### src/rtl/atm_session_arbiter.sv
// Round-robin arbiter sharing one ATM core among N_TERM card-reader terminals.
// Sequences core reset around each session and locks terminals after repeated failures.
module atm_session_arbiter #(
    parameter int N_TERM    = 4,
    parameter int TIMEOUT   = 64,
    parameter int MAX_TRIES = 3
) (
    input  logic                   clk,
    input  logic                   rst,
    input  logic [N_TERM-1:0]      req,
    input  logic [3*N_TERM-1:0]    op_in,
    input  logic [4*N_TERM-1:0]    acc_in,
    input  logic [16*N_TERM-1:0]   pin_in,
    input  logic [16*N_TERM-1:0]   newpin_in,
    input  logic [16*N_TERM-1:0]   amount_in,
    input  logic [N_TERM-1:0]      lang_in,
    output logic [N_TERM-1:0]      grant,
    output logic [N_TERM-1:0]      done,
    output logic                   result_ok,
    output logic [15:0]            result_balance,
    output logic [N_TERM-1:0]      locked,
    output logic                   core_rst,
    output logic [2:0]             core_operation,
    output logic [3:0]             core_acc_num,
    output logic [15:0]            core_pin,
    output logic [15:0]            core_newpin,
    output logic [15:0]            core_amount,
    output logic                   core_language,
    input  logic [15:0]            core_balance,
    input  logic                   core_success
);

    localparam int IDX_W = (N_TERM > 1) ? $clog2(N_TERM) : 1;
    localparam int TMR_W = $clog2(TIMEOUT + 1);
    localparam int CNT_W = $clog2(MAX_TRIES + 1);

    localparam logic [2:0] S_IDLE    = 3'd0;
    localparam logic [2:0] S_LOAD    = 3'd1;
    localparam logic [2:0] S_RUN     = 3'd2;
    localparam logic [2:0] S_REPORT  = 3'd3;
    localparam logic [2:0] S_RELEASE = 3'd4;

    logic [2:0]       state;
    logic [IDX_W-1:0] rr_ptr;
    logic [IDX_W-1:0] gidx;
    logic [TMR_W-1:0] timer;
    logic [CNT_W-1:0] fail_cnt [N_TERM];

    logic [N_TERM-1:0] eligible;
    logic              found;
    logic [IDX_W-1:0]  pick;
    logic              req_g;

    logic [2:0]  sel_op;
    logic [3:0]  sel_acc;
    logic [15:0] sel_pin;
    logic [15:0] sel_newpin;
    logic [15:0] sel_amount;
    logic        sel_lang;

    function automatic logic [N_TERM-1:0] onehot(input logic [IDX_W-1:0] idx);
        logic [N_TERM-1:0] v;
        v      = '0;
        v[idx] = 1'b1;
        return v;
    endfunction

    assign eligible = req & ~locked;
    assign req_g    = req[gidx];

    // Search starts one past the last served terminal and wraps around.
    always_comb begin
        found = 1'b0;
        pick  = '0;
        for (int k = 1; k <= N_TERM; k++) begin
            for (int i = 0; i < N_TERM; i++) begin
                if (!found && eligible[i] && (((int'(rr_ptr) + k) % N_TERM) == i)) begin
                    found = 1'b1;
                    pick  = IDX_W'(i);
                end
            end
        end
    end

    always_comb begin
        sel_op     = '0;
        sel_acc    = '0;
        sel_pin    = '0;
        sel_newpin = '0;
        sel_amount = '0;
        sel_lang   = 1'b0;
        for (int i = 0; i < N_TERM; i++) begin
            if (pick == IDX_W'(i)) begin
                sel_op     = op_in[3*i +: 3];
                sel_acc    = acc_in[4*i +: 4];
                sel_pin    = pin_in[16*i +: 16];
                sel_newpin = newpin_in[16*i +: 16];
                sel_amount = amount_in[16*i +: 16];
                sel_lang   = lang_in[i];
            end
        end
    end

    always_ff @(posedge clk or posedge rst) begin
        if (rst) begin
            state          <= S_IDLE;
            rr_ptr         <= IDX_W'(N_TERM - 1);
            gidx           <= '0;
            timer          <= '0;
            grant          <= '0;
            done           <= '0;
            result_ok      <= 1'b0;
            result_balance <= '0;
            locked         <= '0;
            core_rst       <= 1'b1;
            core_operation <= '0;
            core_acc_num   <= '0;
            core_pin       <= '0;
            core_newpin    <= '0;
            core_amount    <= '0;
            core_language  <= 1'b0;
            for (int i = 0; i < N_TERM; i++) begin
                fail_cnt[i] <= '0;
            end
        end else begin
            done <= '0;
            case (state)
                S_IDLE: begin
                    core_rst <= 1'b1;
                    if (found) begin
                        gidx           <= pick;
                        grant          <= onehot(pick);
                        core_operation <= sel_op;
                        core_acc_num   <= sel_acc;
                        core_pin       <= sel_pin;
                        core_newpin    <= sel_newpin;
                        core_amount    <= sel_amount;
                        core_language  <= sel_lang;
                        state          <= S_LOAD;
                    end
                end

                S_LOAD: begin
                    timer    <= '0;
                    core_rst <= 1'b0;
                    state    <= S_RUN;
                end

                // A dropped request outranks a result arriving in the same cycle.
                S_RUN: begin
                    if (!req_g) begin
                        grant    <= '0;
                        core_rst <= 1'b1;
                        state    <= S_RELEASE;
                    end else if (core_success) begin
                        result_ok      <= 1'b1;
                        result_balance <= core_balance;
                        done           <= onehot(gidx);
                        core_rst       <= 1'b1;
                        state          <= S_REPORT;
                    end else if (timer == TMR_W'(TIMEOUT - 1)) begin
                        result_ok      <= 1'b0;
                        result_balance <= core_balance;
                        done           <= onehot(gidx);
                        core_rst       <= 1'b1;
                        state          <= S_REPORT;
                    end else begin
                        timer <= timer + 1'b1;
                    end
                end

                S_REPORT: begin
                    grant  <= '0;
                    rr_ptr <= gidx;
                    if (result_ok) begin
                        fail_cnt[gidx] <= '0;
                    end else if (fail_cnt[gidx] < CNT_W'(MAX_TRIES)) begin
                        fail_cnt[gidx] <= fail_cnt[gidx] + 1'b1;
                        if (fail_cnt[gidx] == CNT_W'(MAX_TRIES - 1)) begin
                            locked[gidx] <= 1'b1;
                        end
                    end
                    state <= S_RELEASE;
                end

                S_RELEASE: begin
                    grant    <= '0;
                    core_rst <= 1'b1;
                    rr_ptr   <= gidx;
                    if (!req_g) begin
                        state <= S_IDLE;
                    end
                end

                default: begin
                    grant    <= '0;
                    core_rst <= 1'b1;
                    state    <= S_IDLE;
                end
            endcase
        end
    end

endmodule

### config.mk
export PLATFORM = asap7
export DESIGN_NAME = atm_session_arbiter
export DESIGN_NICKNAME = d
export VERILOG_FILES = /design/src/rtl/atm_session_arbiter.sv
export SDC_FILE = /design/constraint.sdc
export NUM_CORES = 1
export LEC_CHECK = 0
export BUFFER_PORTS_ARGS = -buffer_cell BUFx2_ASAP7_75t_R
export CAP_MARGIN = 25
export CORE_ASPECT_RATIO = 0.5
export CORE_MARGIN = 0.75
export CORE_UTILIZATION = 35
export CORNER = WC
export DETAILED_ROUTE_END_ITERATION = 6
export PLACE_DENSITY = 0.76
export SYNTH_ARGS = -nofsm -noshare
export SYNTH_HDL_FRONTEND = slang
export SYNTH_SLANG_ARGS = --single-unit
### constraint.sdc
# times in ps, capacitances in fF
create_clock -name clk -period 785 [get_ports clk]
set_clock_uncertainty 5 [all_clocks]
set_input_delay 157 -clock clk [delete_from_list [all_inputs] [get_ports clk]]
set_output_delay 157 -clock clk [all_outputs]
set_load 2 [all_outputs]
==> out/qor.csv, run 1 <==
stage,metric,value,unit
run_status,status,"finished, final reports clean",
setup_path,critical_path.max_stage_delay,135,ps
clock_tree,cts_resized,0,
clock_tree,cts_buffers,9,
floorplan,die_y,13.7,um
placed_design,place.port_buffers,332,
detailed_routing,wl_per_cell,2.32,um
power,p_sw,395,uW
setup_path,crit_path_max_fanout,21,
clock_tree,clkTransAtPathRegs,30,ps
setup_path,crit_path_frequent_cell,NAND2x1,
timing,fmax,1600,MHz
synthesis,syn_area_per_cell,0.127,um2
synthesis,ys_ff_latch,108,
floorplan,num_rows,44,
timing,hold_viol,0,
global_route,globalRoute.totalOverflow,0,
setup_path,cp_top_family,simple AND/OR/NAND/NOR gates,
detailed_routing,wl,3040,um
placed_design,place.gp.congestion,0.596,
cells_and_area,drive_gt1_frac,0.480,
timing,rsz0062_at_grt,false,
clock_tree,cts_buffer_depth,2,
clock_tree,tritoncts,done,
synthesis,yosys-top-cells-area,"DFFASRHQNx1, AO21x1, OA21x2, AND3x1, AND2x2",
timing,tns,0,ps
setup_path,start_kind,flop,
synthesis,synth_top_area_frac,0.394,
power,intPower,573,uW
global_route,grt_pass1_vias,9478,
global_route,grt_start_max_net_pins,84,
setup_path,crit_chain,OR5x1 -> OR3x1 -> NAND2x1 -> NAND2x1 -> AO32x1,
detailed_routing,postRouteAntennaNets,0,
timing,finalMaxSlewViolations,0,
setup_path,arrival,699,ps
cells_and_area,nets,1462,
floorplan,start_util,0.359,
floorplan,die_w,25.9,um
clock_tree,root_buffer,BUFx8,
detailed_routing,via_count,9644,
power,power.density,7240,nW/um2
setup_path,crit_type,reg -> reg,
clock_tree,clock_latency,83,ps
timing,worstMarginPinSlew,274,ps
cells_and_area,n_fill_cell,1506,
cells_and_area,area_delta_synth_final,28.8,%
clock_tree,hold_buffers,0,
synthesis,ys_seq_area_frac,0.394,
setup_path,setup.worst_path.end_class,flop,
floorplan,io_pins,333,
detailed_routing,drc,0,
power,p_seq_frac,0.256,
detailed_routing,vias_per_cell,7.37,
timing,finalSetupViolCount,0,
detailed_routing,m3_length,1440,um
clock_tree,numClockSinks,108,
timing,fin_crit_sh,0.797,
setup_path,required,859,ps
run,maxCapViolCount,0,
detailed_routing,drt-m2-wl,970,um
cells_and_area,multi_input_area,53.2,um2
timing,min_period,625,ps
placed_design,dpl_cell_area,131,um2
floorplan,core_area,289,um2
setup_path,crit_buf_inv,0,
cells_and_area,diodes,0,
cells_and_area,design_area,134,um2
clock_tree,cts_setup_buffers,0,
synthesis,synth_area,104,um2
power,p_sw_frac,0.408,
synthesis,syn_inst,820,
synthesis,yosysWarnings,1,
synthesis,synth_cell_type_count,33,
placed_design,hpwl,2310,um
floorplan,dieArea,354,um2
cells_and_area,regArea,40.9,um2
global_route,grt_usage,0.103,
power,ir_drop,0.00339,V
hold_path,hold_class,reg -> reg,
power,power_leakage,1340,nW
cells_and_area,final_util,0.463,
synthesis,synth_largest_area_cell,DFFASRHQNx1,
power,p_comb_frac,0.654,
global_route,grt_pass1_wl,4660,um
detailed_routing,first_iter_violations,146,
detailed_routing,drt_pass1_iterations,4,
setup_path,cpMaxStageDelayCell,DFFASRHQNx1,
clock_tree,htree_num_levels,3,
detailed_routing,dr_wl_m4,310,um
timing,relSlewSlack,0.145,
power,clockPowerShare,0.090,
==> sequential cells by signal, summed over array words and instances, names as in the netlist, 2 cells and up <==
name and cells:
locked 4, rr_ptr 2, timer 7, grant 4, core_amount 16, core_pin 16
core_operation 3, gidx 2, core_newpin 16, fail_cnt 8, core_acc_num 4, state 3
done 4, result_balance 16
==> worst paths after layout <==
kind	from	end	slack [ps]	cells past startpoint
worst min-delay path	timer[6]	timer[6]	78	1
worst max-delay path	timer[0]	result_ok	160	5
worst min register to register	timer[6]	timer[6]	78	1
max in group asynchronous	rst	result_balance[8]	443	3
worst max register to register	timer[0]	result_ok	160	5
min in group asynchronous	rst	locked[2]	121	2
==> metrics by stage <==
stage	setup slack, ps	cells	total power, mW	hold slack [ps]
after floorplan	278	927	0.768	72.9
after global placement	159	1292	0.875	76.1
after detailed placement	151	1292	0.883	78.2
after CTS	158	1308	0.970	77.8
after global routing	134	1308	1.01	81.1
final	160	1308	0.969	77.8
==> routing by layer <==
metal  global-route usage  part of all wire
M7                      0                 0
M6                      0                 0
M5                 0.0650              0.10
M4                 0.0356              0.10
M3                  0.200              0.47
M2                  0.207              0.32
==> power by group through the flow <==
stage	clock (mW)	combinational (mW)	sequential [mW]
global placement	0	0.625	0.250
global route	0.0926	0.664	0.252
finish	0.0873	0.634	0.248
floorplan	0	0.526	0.242
detailed placement	0	0.631	0.252
CTS	0.0886	0.633	0.248
==> cells in the final DEF, fill, tap and decap left out, types with 5 or more instances in the layout <==
master	instances
BUFx8	11
OA211x2	5
INVx1	101
AND4x1	6
OA21x2	93
NAND2x1	21
OR3x1	7
BUFx3	6
AO32x1	6
AO21x1	130
AND2x2	69
AND3x1	90
BUFx2	340
TIEHIx1	108
AOI21x1	6
OA22x2	36
OR2x2	8
OR4x1	25
OAI21x1	7
DFFASRHQNx1	108
NOR2x1	8
==> cell type report <==
| class | count | share of cell area |
|---|---|---|
| multi-input combinational | 537 | 0.397 |
| sequential | 108 | 0.306 |
| timing repair buffer | 347 | 0.190 |
| tie | 108 | 0.0353 |
| inverter | 104 | 0.0346 |
| tap | 88 | 0.0192 |
| clock buffer | 11 | 0.0144 |
| clock inverter | 5 | 0.00392 |
==> synth_stat cells, drive strengths merged <==
cell type and instances:
OR5 1, AOI22 3, NAND3 1, AOI21 6, OR4 25, NOR2 8
AO32 6, AND4 6, OR2 8, AO221 2, OA211 5, AND3 90
OAI21 7, AO21 131, TIEHI 1, AND5 1, AO22 2, OA22 36
AO31 1, AND2 69, OA222 1, DFFASRHQN 108, OR3 7, NAND2 22
BUF 70, AO211 4, OA21 93, INV 104, AOI211 2
==> kinds of logic after synthesis <==
kind of cell,count (synthesis),synth area share
and+or+nand+nor,238,0.206
other,1,0.000421
AOI/OAI and AO/OA,299,0.305
DFF,108,0.394
buffers and inverters,174,0.0948
Note: power is estimated with default switching activity, not from simulation.
==> inputs of run 2 (changes only) <==
clock period = 540 ps   (was 785 ps; I/O delays follow)
==> run 2 against run 1 <==
- flip-flop and latch count unchanged
- cell count increased by 1.1%
- non-clock buffer count grew 15
- maximum frequency increased by 20%
- sequential share of layout area is 0.47 points lower
- first-iteration DRC count up 40%
- via count up 0.64%
- worst setup slack got worse by 140 ps
- critical endpoint is now core_amount[7]
==> out/qor.csv, run 2 (synthesis gave the netlist of run 1 again) <==
stage,metric,value,unit,change
run_status,status,"finished, final reports clean",,unchanged
timing,hold_viol,0,,unchanged
placed_design,dpl_worst_slack,35.0,ps,was 151 ps
timing,fmax,1920,MHz,was 1600 MHz
power,ir_drop,0.00299,V,was 0.00339 V
floorplan,die_y,13.7,um,unchanged
clock_tree,root_buffer,BUFx8,,unchanged
setup_path,required,590,ps,was 859 ps
placed_design,place.gp.congestion,0.600,,was 0.596
clock_tree,tritoncts,done,,unchanged
detailed_routing,wl_per_cell,2.29,um,was 2.32 um
floorplan,core_area,289,um2,unchanged
detailed_routing,drt_pass1_iterations,3,,was 4
cells_and_area,layout_common_cells,"BUFx2, AO21x1, DFFASRHQNx1, TIEHIx1, INVx1",,unchanged
placed_design,hpwl,2370,um,was 2310 um
floorplan,start_util,0.359,,unchanged
detailed_routing,vias_per_cell,7.34,,was 7.37
timing,rsz0062_at_grt,false,,unchanged
floorplan,num_rows,44,,unchanged
setup_path,critical_path.max_stage_delay,127,ps,was 135 ps
setup_path,crit_chain,NAND2x1 -> OA222x2 -> BUFx6f -> BUFx2 -> AND3x1 -> AO21x1 -> OA22x2,,was OR5x1 -> OR3x1 -> NAND2x1 -> NAND2x1 -> AO32x1
hold_path,hold_class,in -> reg,,was reg -> reg
timing,finalMaxSlewViolations,0,,unchanged
global_route,globalRoute.totalOverflow,0,,unchanged
hold_path,worst_hold_path.num_cells,2,,was 1
clock_tree,hold_buffers,0,,unchanged
setup_path,cp_top_family,compound AO/OA/AOI/OAI gates,,was simple AND/OR/NAND/NOR gates
cells_and_area,area_delta_synth_final,30.8,%,was 28.8%
timing,finalSetupViolCount,0,,unchanged
clock_tree,cts_setup_buffers,0,,unchanged
timing,tns,0,ps,unchanged
hold_path,hold_start,core_balance[5],,was timer[6]
setup_path,cpMaxStageDelayCell,DFFASRHQNx1,,unchanged
setup_path,setup.worst_path.end_class,flop,,unchanged
timing,fin_crit_sh,0.963,,was 0.797
setup_path,crit_buf_inv,2,,was 0
global_route,grt_usage,0.103,,about the same
setup_path,crit_type,reg -> reg,,unchanged
cells_and_area,layout_commonest_cell,BUFx2,,unchanged
timing,finalWorstSetupSlack,20.1,ps,was 160 ps
power,power.density,10400,nW/um2,was 7240 nW/um2
cells_and_area,final_util,0.470,,was 0.463
setup_path,arrival,570,ps,was 699 ps
clock_tree,cts_buffer_depth,2,,unchanged
detailed_routing,drc,0,,unchanged
global_route,grt_start_max_net_pins,66,,was 84
floorplan,dieArea,354,um2,unchanged
clock_tree,cts_buffers,9,,unchanged
clock_tree,htree_num_levels,3,,unchanged
timing,relSlewSlack,0.299,,was 0.145
setup_path,crit_cells,7,,was 5
detailed_routing,postRouteAntennaNets,0,,unchanged
cells_and_area,diodes,0,,unchanged
cells_and_area,nets,1477,,"was 1,462"
power,power_leakage,1370,nW,was 1340 nW
setup_path,cp-startpoint,locked[1],,was timer[0]
detailed_routing,dr_wl_m4,291,um,was 310 um
clock_tree,clkTransAtPathRegs,31,ps,was 30 ps
setup_path,crit_path_max_fanout,49,,was 21
clock_tree,numClockSinks,108,,unchanged
placed_design,place.port_buffers,332,,unchanged
floorplan,io_pins,333,,unchanged
detailed_routing,first_iter_violations,204,,was 146
setup_path,r2r-start,locked[1],,was timer[0]
clock_tree,clock_latency,84,ps,was 83 ps
clock_tree,cts_resized,0,,unchanged
cells_and_area,drive_gt1_frac,0.486,,was 0.480
floorplan,die_w,25.9,um,unchanged
detailed_routing,via_count,9706,,"was 9,644"
detailed_routing,m3_length,1480,um,was 1440 um
run,maxCapViolCount,0,,unchanged
setup_path,r2r_cells,7,,was 5
global_route,grt_pass1_vias,9501,,"was 9,478"
setup_path,start_kind,flop,,unchanged
timing,min_period,520,ps,was 625 ps
detailed_routing,drt-m2-wl,970,um,unchanged
timing,worstMarginPinSlew,224,ps,was 274 ps
detailed_routing,wl,3040,um,about the same
global_route,grt_pass1_wl,4640,um,was 4660 um
## run 2: cell types whose count changed in the layout (fill, tap and decap cells not counted), sizes merged
cell,previous run,this run
BUF,358,372
CKINVDC,0,2
INV,109,108
## run 2: per-layer routing
metal,GRT usage,vias to the layer above,share of wire
M7,0,-,0
M6,0,0,0
M5,0.0626,0,0.097
M4,0.0319,331,0.096
M3,0.207,797,0.49
M2,0.202,5041,0.32
M1,-,3537,-
## run 2: path summary, 6_finish.rpt
check	end	slack, ps
max in group asynchronous	timer[6]	310
setup reg to reg	core_amount[7]	20
hold reg to reg	timer[6]	76
hold / removal	result_balance[5]	49
setup / recovery	core_amount[7]	20
min in group asynchronous	core_pin[6]	61
## run 2: final cells by class
| class | instances | area [um2] |
|---|---|---|
| clock buffer | 10 | 1.75 |
| sequential | 108 | 40.9 |
| tap | 88 | 2.57 |
| fill | 1532 | 153 |
| clock inverter | 6 | 1.11 |
| inverter | 104 | 4.64 |
| tie | 108 | 4.72 |
| timing repair buffer | 362 | 27.1 |
| multi-input combinational | 537 | 53.2 |
## run 2: report_power, final
part	internal, mW	switching (mW)	total, mW
registers	0.314	0.0382	0.352
clock network	0.0561	0.0708	0.127
logic	0.468	0.472	0.940
total	0.837	0.581	1.42
## run 2: stage by stage
step,total power [mW],cell area (um2),std cells,hold slack [ps]
final,1.42,136,1323,49.2
after global routing,1.47,136,1323,42.5
after CTS,1.42,136,1323,46.1
after detailed placement,1.29,133,1307,77.7
after global placement,1.28,133,1307,75.2
after floorplan,1.12,109,927,72.9
==> inputs of run 3 (changes only) <==
CORE_UTILIZATION = 40   (was 35)
PLACE_DENSITY = 0.83   (was 0.76)
==> run 3 against run 2 <==
- sequential power about the same
- non-clock buffer count down 1
- register-to-register slack better by 5 ps
- wire length down 7.7%
- via count down 1.1%
- largest cell class unchanged
- count of clock-buffer cells in the layout is 1 higher
- maximum frequency is 1.0% higher
- sequential share of layout area is 0.078 points higher
- flip-flop and latch count unchanged
==> out/qor.csv, run 3 (synthesis gave the netlist of run 1 again) <==
stage,metric,value,unit,change
detailed_routing,vias_per_cell,7.28,,was 7.34
floorplan,num_rows,42,,was 44
global_route,grt_pass1_wl,4310,um,was 4640 um
setup_path,r2r-start,locked[1],,unchanged
global_route,globalRoute.totalOverflow,0,,unchanged
timing,relSlewSlack,0.258,,was 0.299
global_route,grt_start_max_net_pins,72,,was 66
setup_path,required,589,ps,was 590 ps
floorplan,start_util,0.402,,was 0.359
floorplan,die_y,12.9,um,was 13.7 um
cells_and_area,design_area,136,um2,about the same
placed_design,hpwl,2200,um,was 2370 um
detailed_routing,via_count,9599,,"was 9,706"
power,ir_drop,0.00360,V,was 0.00299 V
clock_tree,htree_num_levels,3,,unchanged
floorplan,die_w,24.3,um,was 25.9 um
timing,min_period,515,ps,was 520 ps
timing,hold_viol,0,,unchanged
setup_path,crit_path_max_fanout,49,,unchanged
timing,fmax,1940,MHz,was 1920 MHz
detailed_routing,wl_per_cell,2.13,um,was 2.29 um
timing,tns,0,ps,unchanged
clock_tree,clkTransAtPathRegs,30,ps,was 31 ps
cells_and_area,nets,1476,,"was 1,477"
setup_path,r2r_cells,7,,unchanged
setup_path,r2r_end,core_amount[7],,unchanged
timing,fin_crit_sh,0.953,,was 0.963
detailed_routing,postRouteAntennaNets,0,,unchanged
clock_tree,root_buffer,BUFx8,,unchanged
timing,finalMaxSlewViolations,0,,unchanged
setup_path,arrival,564,ps,was 570 ps
cells_and_area,layout_common_cells,"BUFx2, AO21x1, DFFASRHQNx1, TIEHIx1, INVx1",,unchanged
setup_path,setup.worst_path.end_class,flop,,unchanged
cells_and_area,diodes,0,,unchanged
detailed_routing,wl,2800,um,was 3040 um
detailed_routing,first_iter_violations,172,,was 204
clock_tree,cts_setup_buffers,0,,unchanged
power,power.density,10400,nW/um2,about the same
timing,rsz0062_at_grt,false,,unchanged
clock_tree,clock_latency,82,ps,was 84 ps
global_route,grt_usage,0.107,,was 0.103
cells_and_area,drive_gt1_frac,0.485,,was 0.486
cells_and_area,n_fill_cell,1332,,"was 1,532"
hold_path,hold_class,in -> reg,,unchanged
global_route,grt_pass1_vias,9549,,"was 9,501"
power,power_leakage,1370,nW,about the same
clock_tree,numClockSinks,108,,unchanged
setup_path,crit_type,reg -> reg,,unchanged
floorplan,io_pins,333,,unchanged
floorplan,core_area,258,um2,was 289 um2
cells_and_area,layout_commonest_cell,BUFx2,,unchanged
clock_tree,cts_buffers,9,,unchanged
cells_and_area,area_delta_synth_final,30.4,%,was 30.8%
floorplan,dieArea,314,um2,was 354 um2
timing,worstMarginPinSlew,237,ps,was 224 ps
run,maxCapViolCount,0,,unchanged
hold_path,worst_hold_path.num_cells,2,,unchanged
detailed_routing,drc,0,,unchanged
detailed_routing,dr_wl_m4,330,um,was 291 um
clock_tree,tritoncts,done,,unchanged
timing,finalSetupViolCount,0,,unchanged
cells_and_area,final_util,0.525,,was 0.470
clock_tree,hold_buffers,0,,unchanged
clock_tree,cts_resized,0,,unchanged
setup_path,ff2ff_setup_slack,25,ps,was 20 ps
placed_design,place.gp.congestion,0.620,,was 0.600
setup_path,start_kind,flop,,unchanged
detailed_routing,drt-m2-wl,840,um,was 970 um
hold_path,hold_end,result_balance[4],,was result_balance[5]
run_status,status,"finished, final reports clean",,unchanged
clock_tree,cts_buffer_depth,2,,unchanged
hold_path,hold_start,core_balance[4],,was core_balance[5]
detailed_routing,drt_pass1_iterations,4,,was 3
detailed_routing,m3_length,1330,um,was 1480 um
placed_design,dpl_cell_area,133,um2,about the same
placed_design,place.port_buffers,332,,unchanged
==> run 3: worst max-delay path by stage <==
stage,from,to,slack [ps],cells after the start
2_1_floorplan,timer[1],timer[5],45,7
6_report,locked[1],core_amount[7],25,7
5_1_grt,locked[1],core_amount[7],23,7
4_1_cts,locked[1],core_pin[11],42,7
3_3_place_gp,req[3],core_newpin[11],48,8
3_5_place_dp,req[3],core_pin[11],40,8
==> run 3: area by class of cell <==
cell class / instances / area (um2) / area share
Tie cell: 108 / 4.72 / 0.0348
Clock inverter: 5 / 0.744 / 0.00548
Inverter: 104 / 4.64 / 0.0342
Sequential cell: 108 / 40.9 / 0.302
Clock buffer: 11 / 1.92 / 0.0142
Timing Repair Buffer: 361 / 27.0 / 0.199
Multi-Input combinational cell: 537 / 53.2 / 0.392
Tap cell: 84 / 2.45 / 0.0181
==> run 3: metrics by stage <==
stage,setup WS [ps],cells,hold WS [ps],power (mW)
3_3_place_gp,48.3,1302,76.8,1.28
2_1_floorplan,45.1,927,72.9,1.12
4_1_cts,42.0,1318,47.9,1.41
6_report,25.4,1318,51.4,1.41
3_5_place_dp,40.2,1302,76.7,1.29
5_1_grt,22.6,1318,44.4,1.47
==> run 3: where the power goes <==
group	switching (mW)	internal (mW)	total [mW]	leakage, nW
Combinational	0.464	0.470	0.935	1070
Clock	0.0660	0.0592	0.125	45.4
Sequential	0.0387	0.314	0.353	261
Total	0.569	0.843	1.41	1370
==> run 3: routing by layer <==
layer / global-route usage / up-vias
M7: 0 / -
M2: 0.209 / 4891
M5: 0.0616 / 4
M6: 0 / 4
M3: 0.218 / 836
M4: 0.0373 / 329
M1: - / 3535
==> run 3: critical path, stage by stage (launching register included) <==
cell,delay (ps)
DFFASRHQNx1,127
NAND2x1,52
OA222x2,66
BUFx6f,49
BUFx2,61
AND3x1,39
AO21x1,26
OA22x2,34
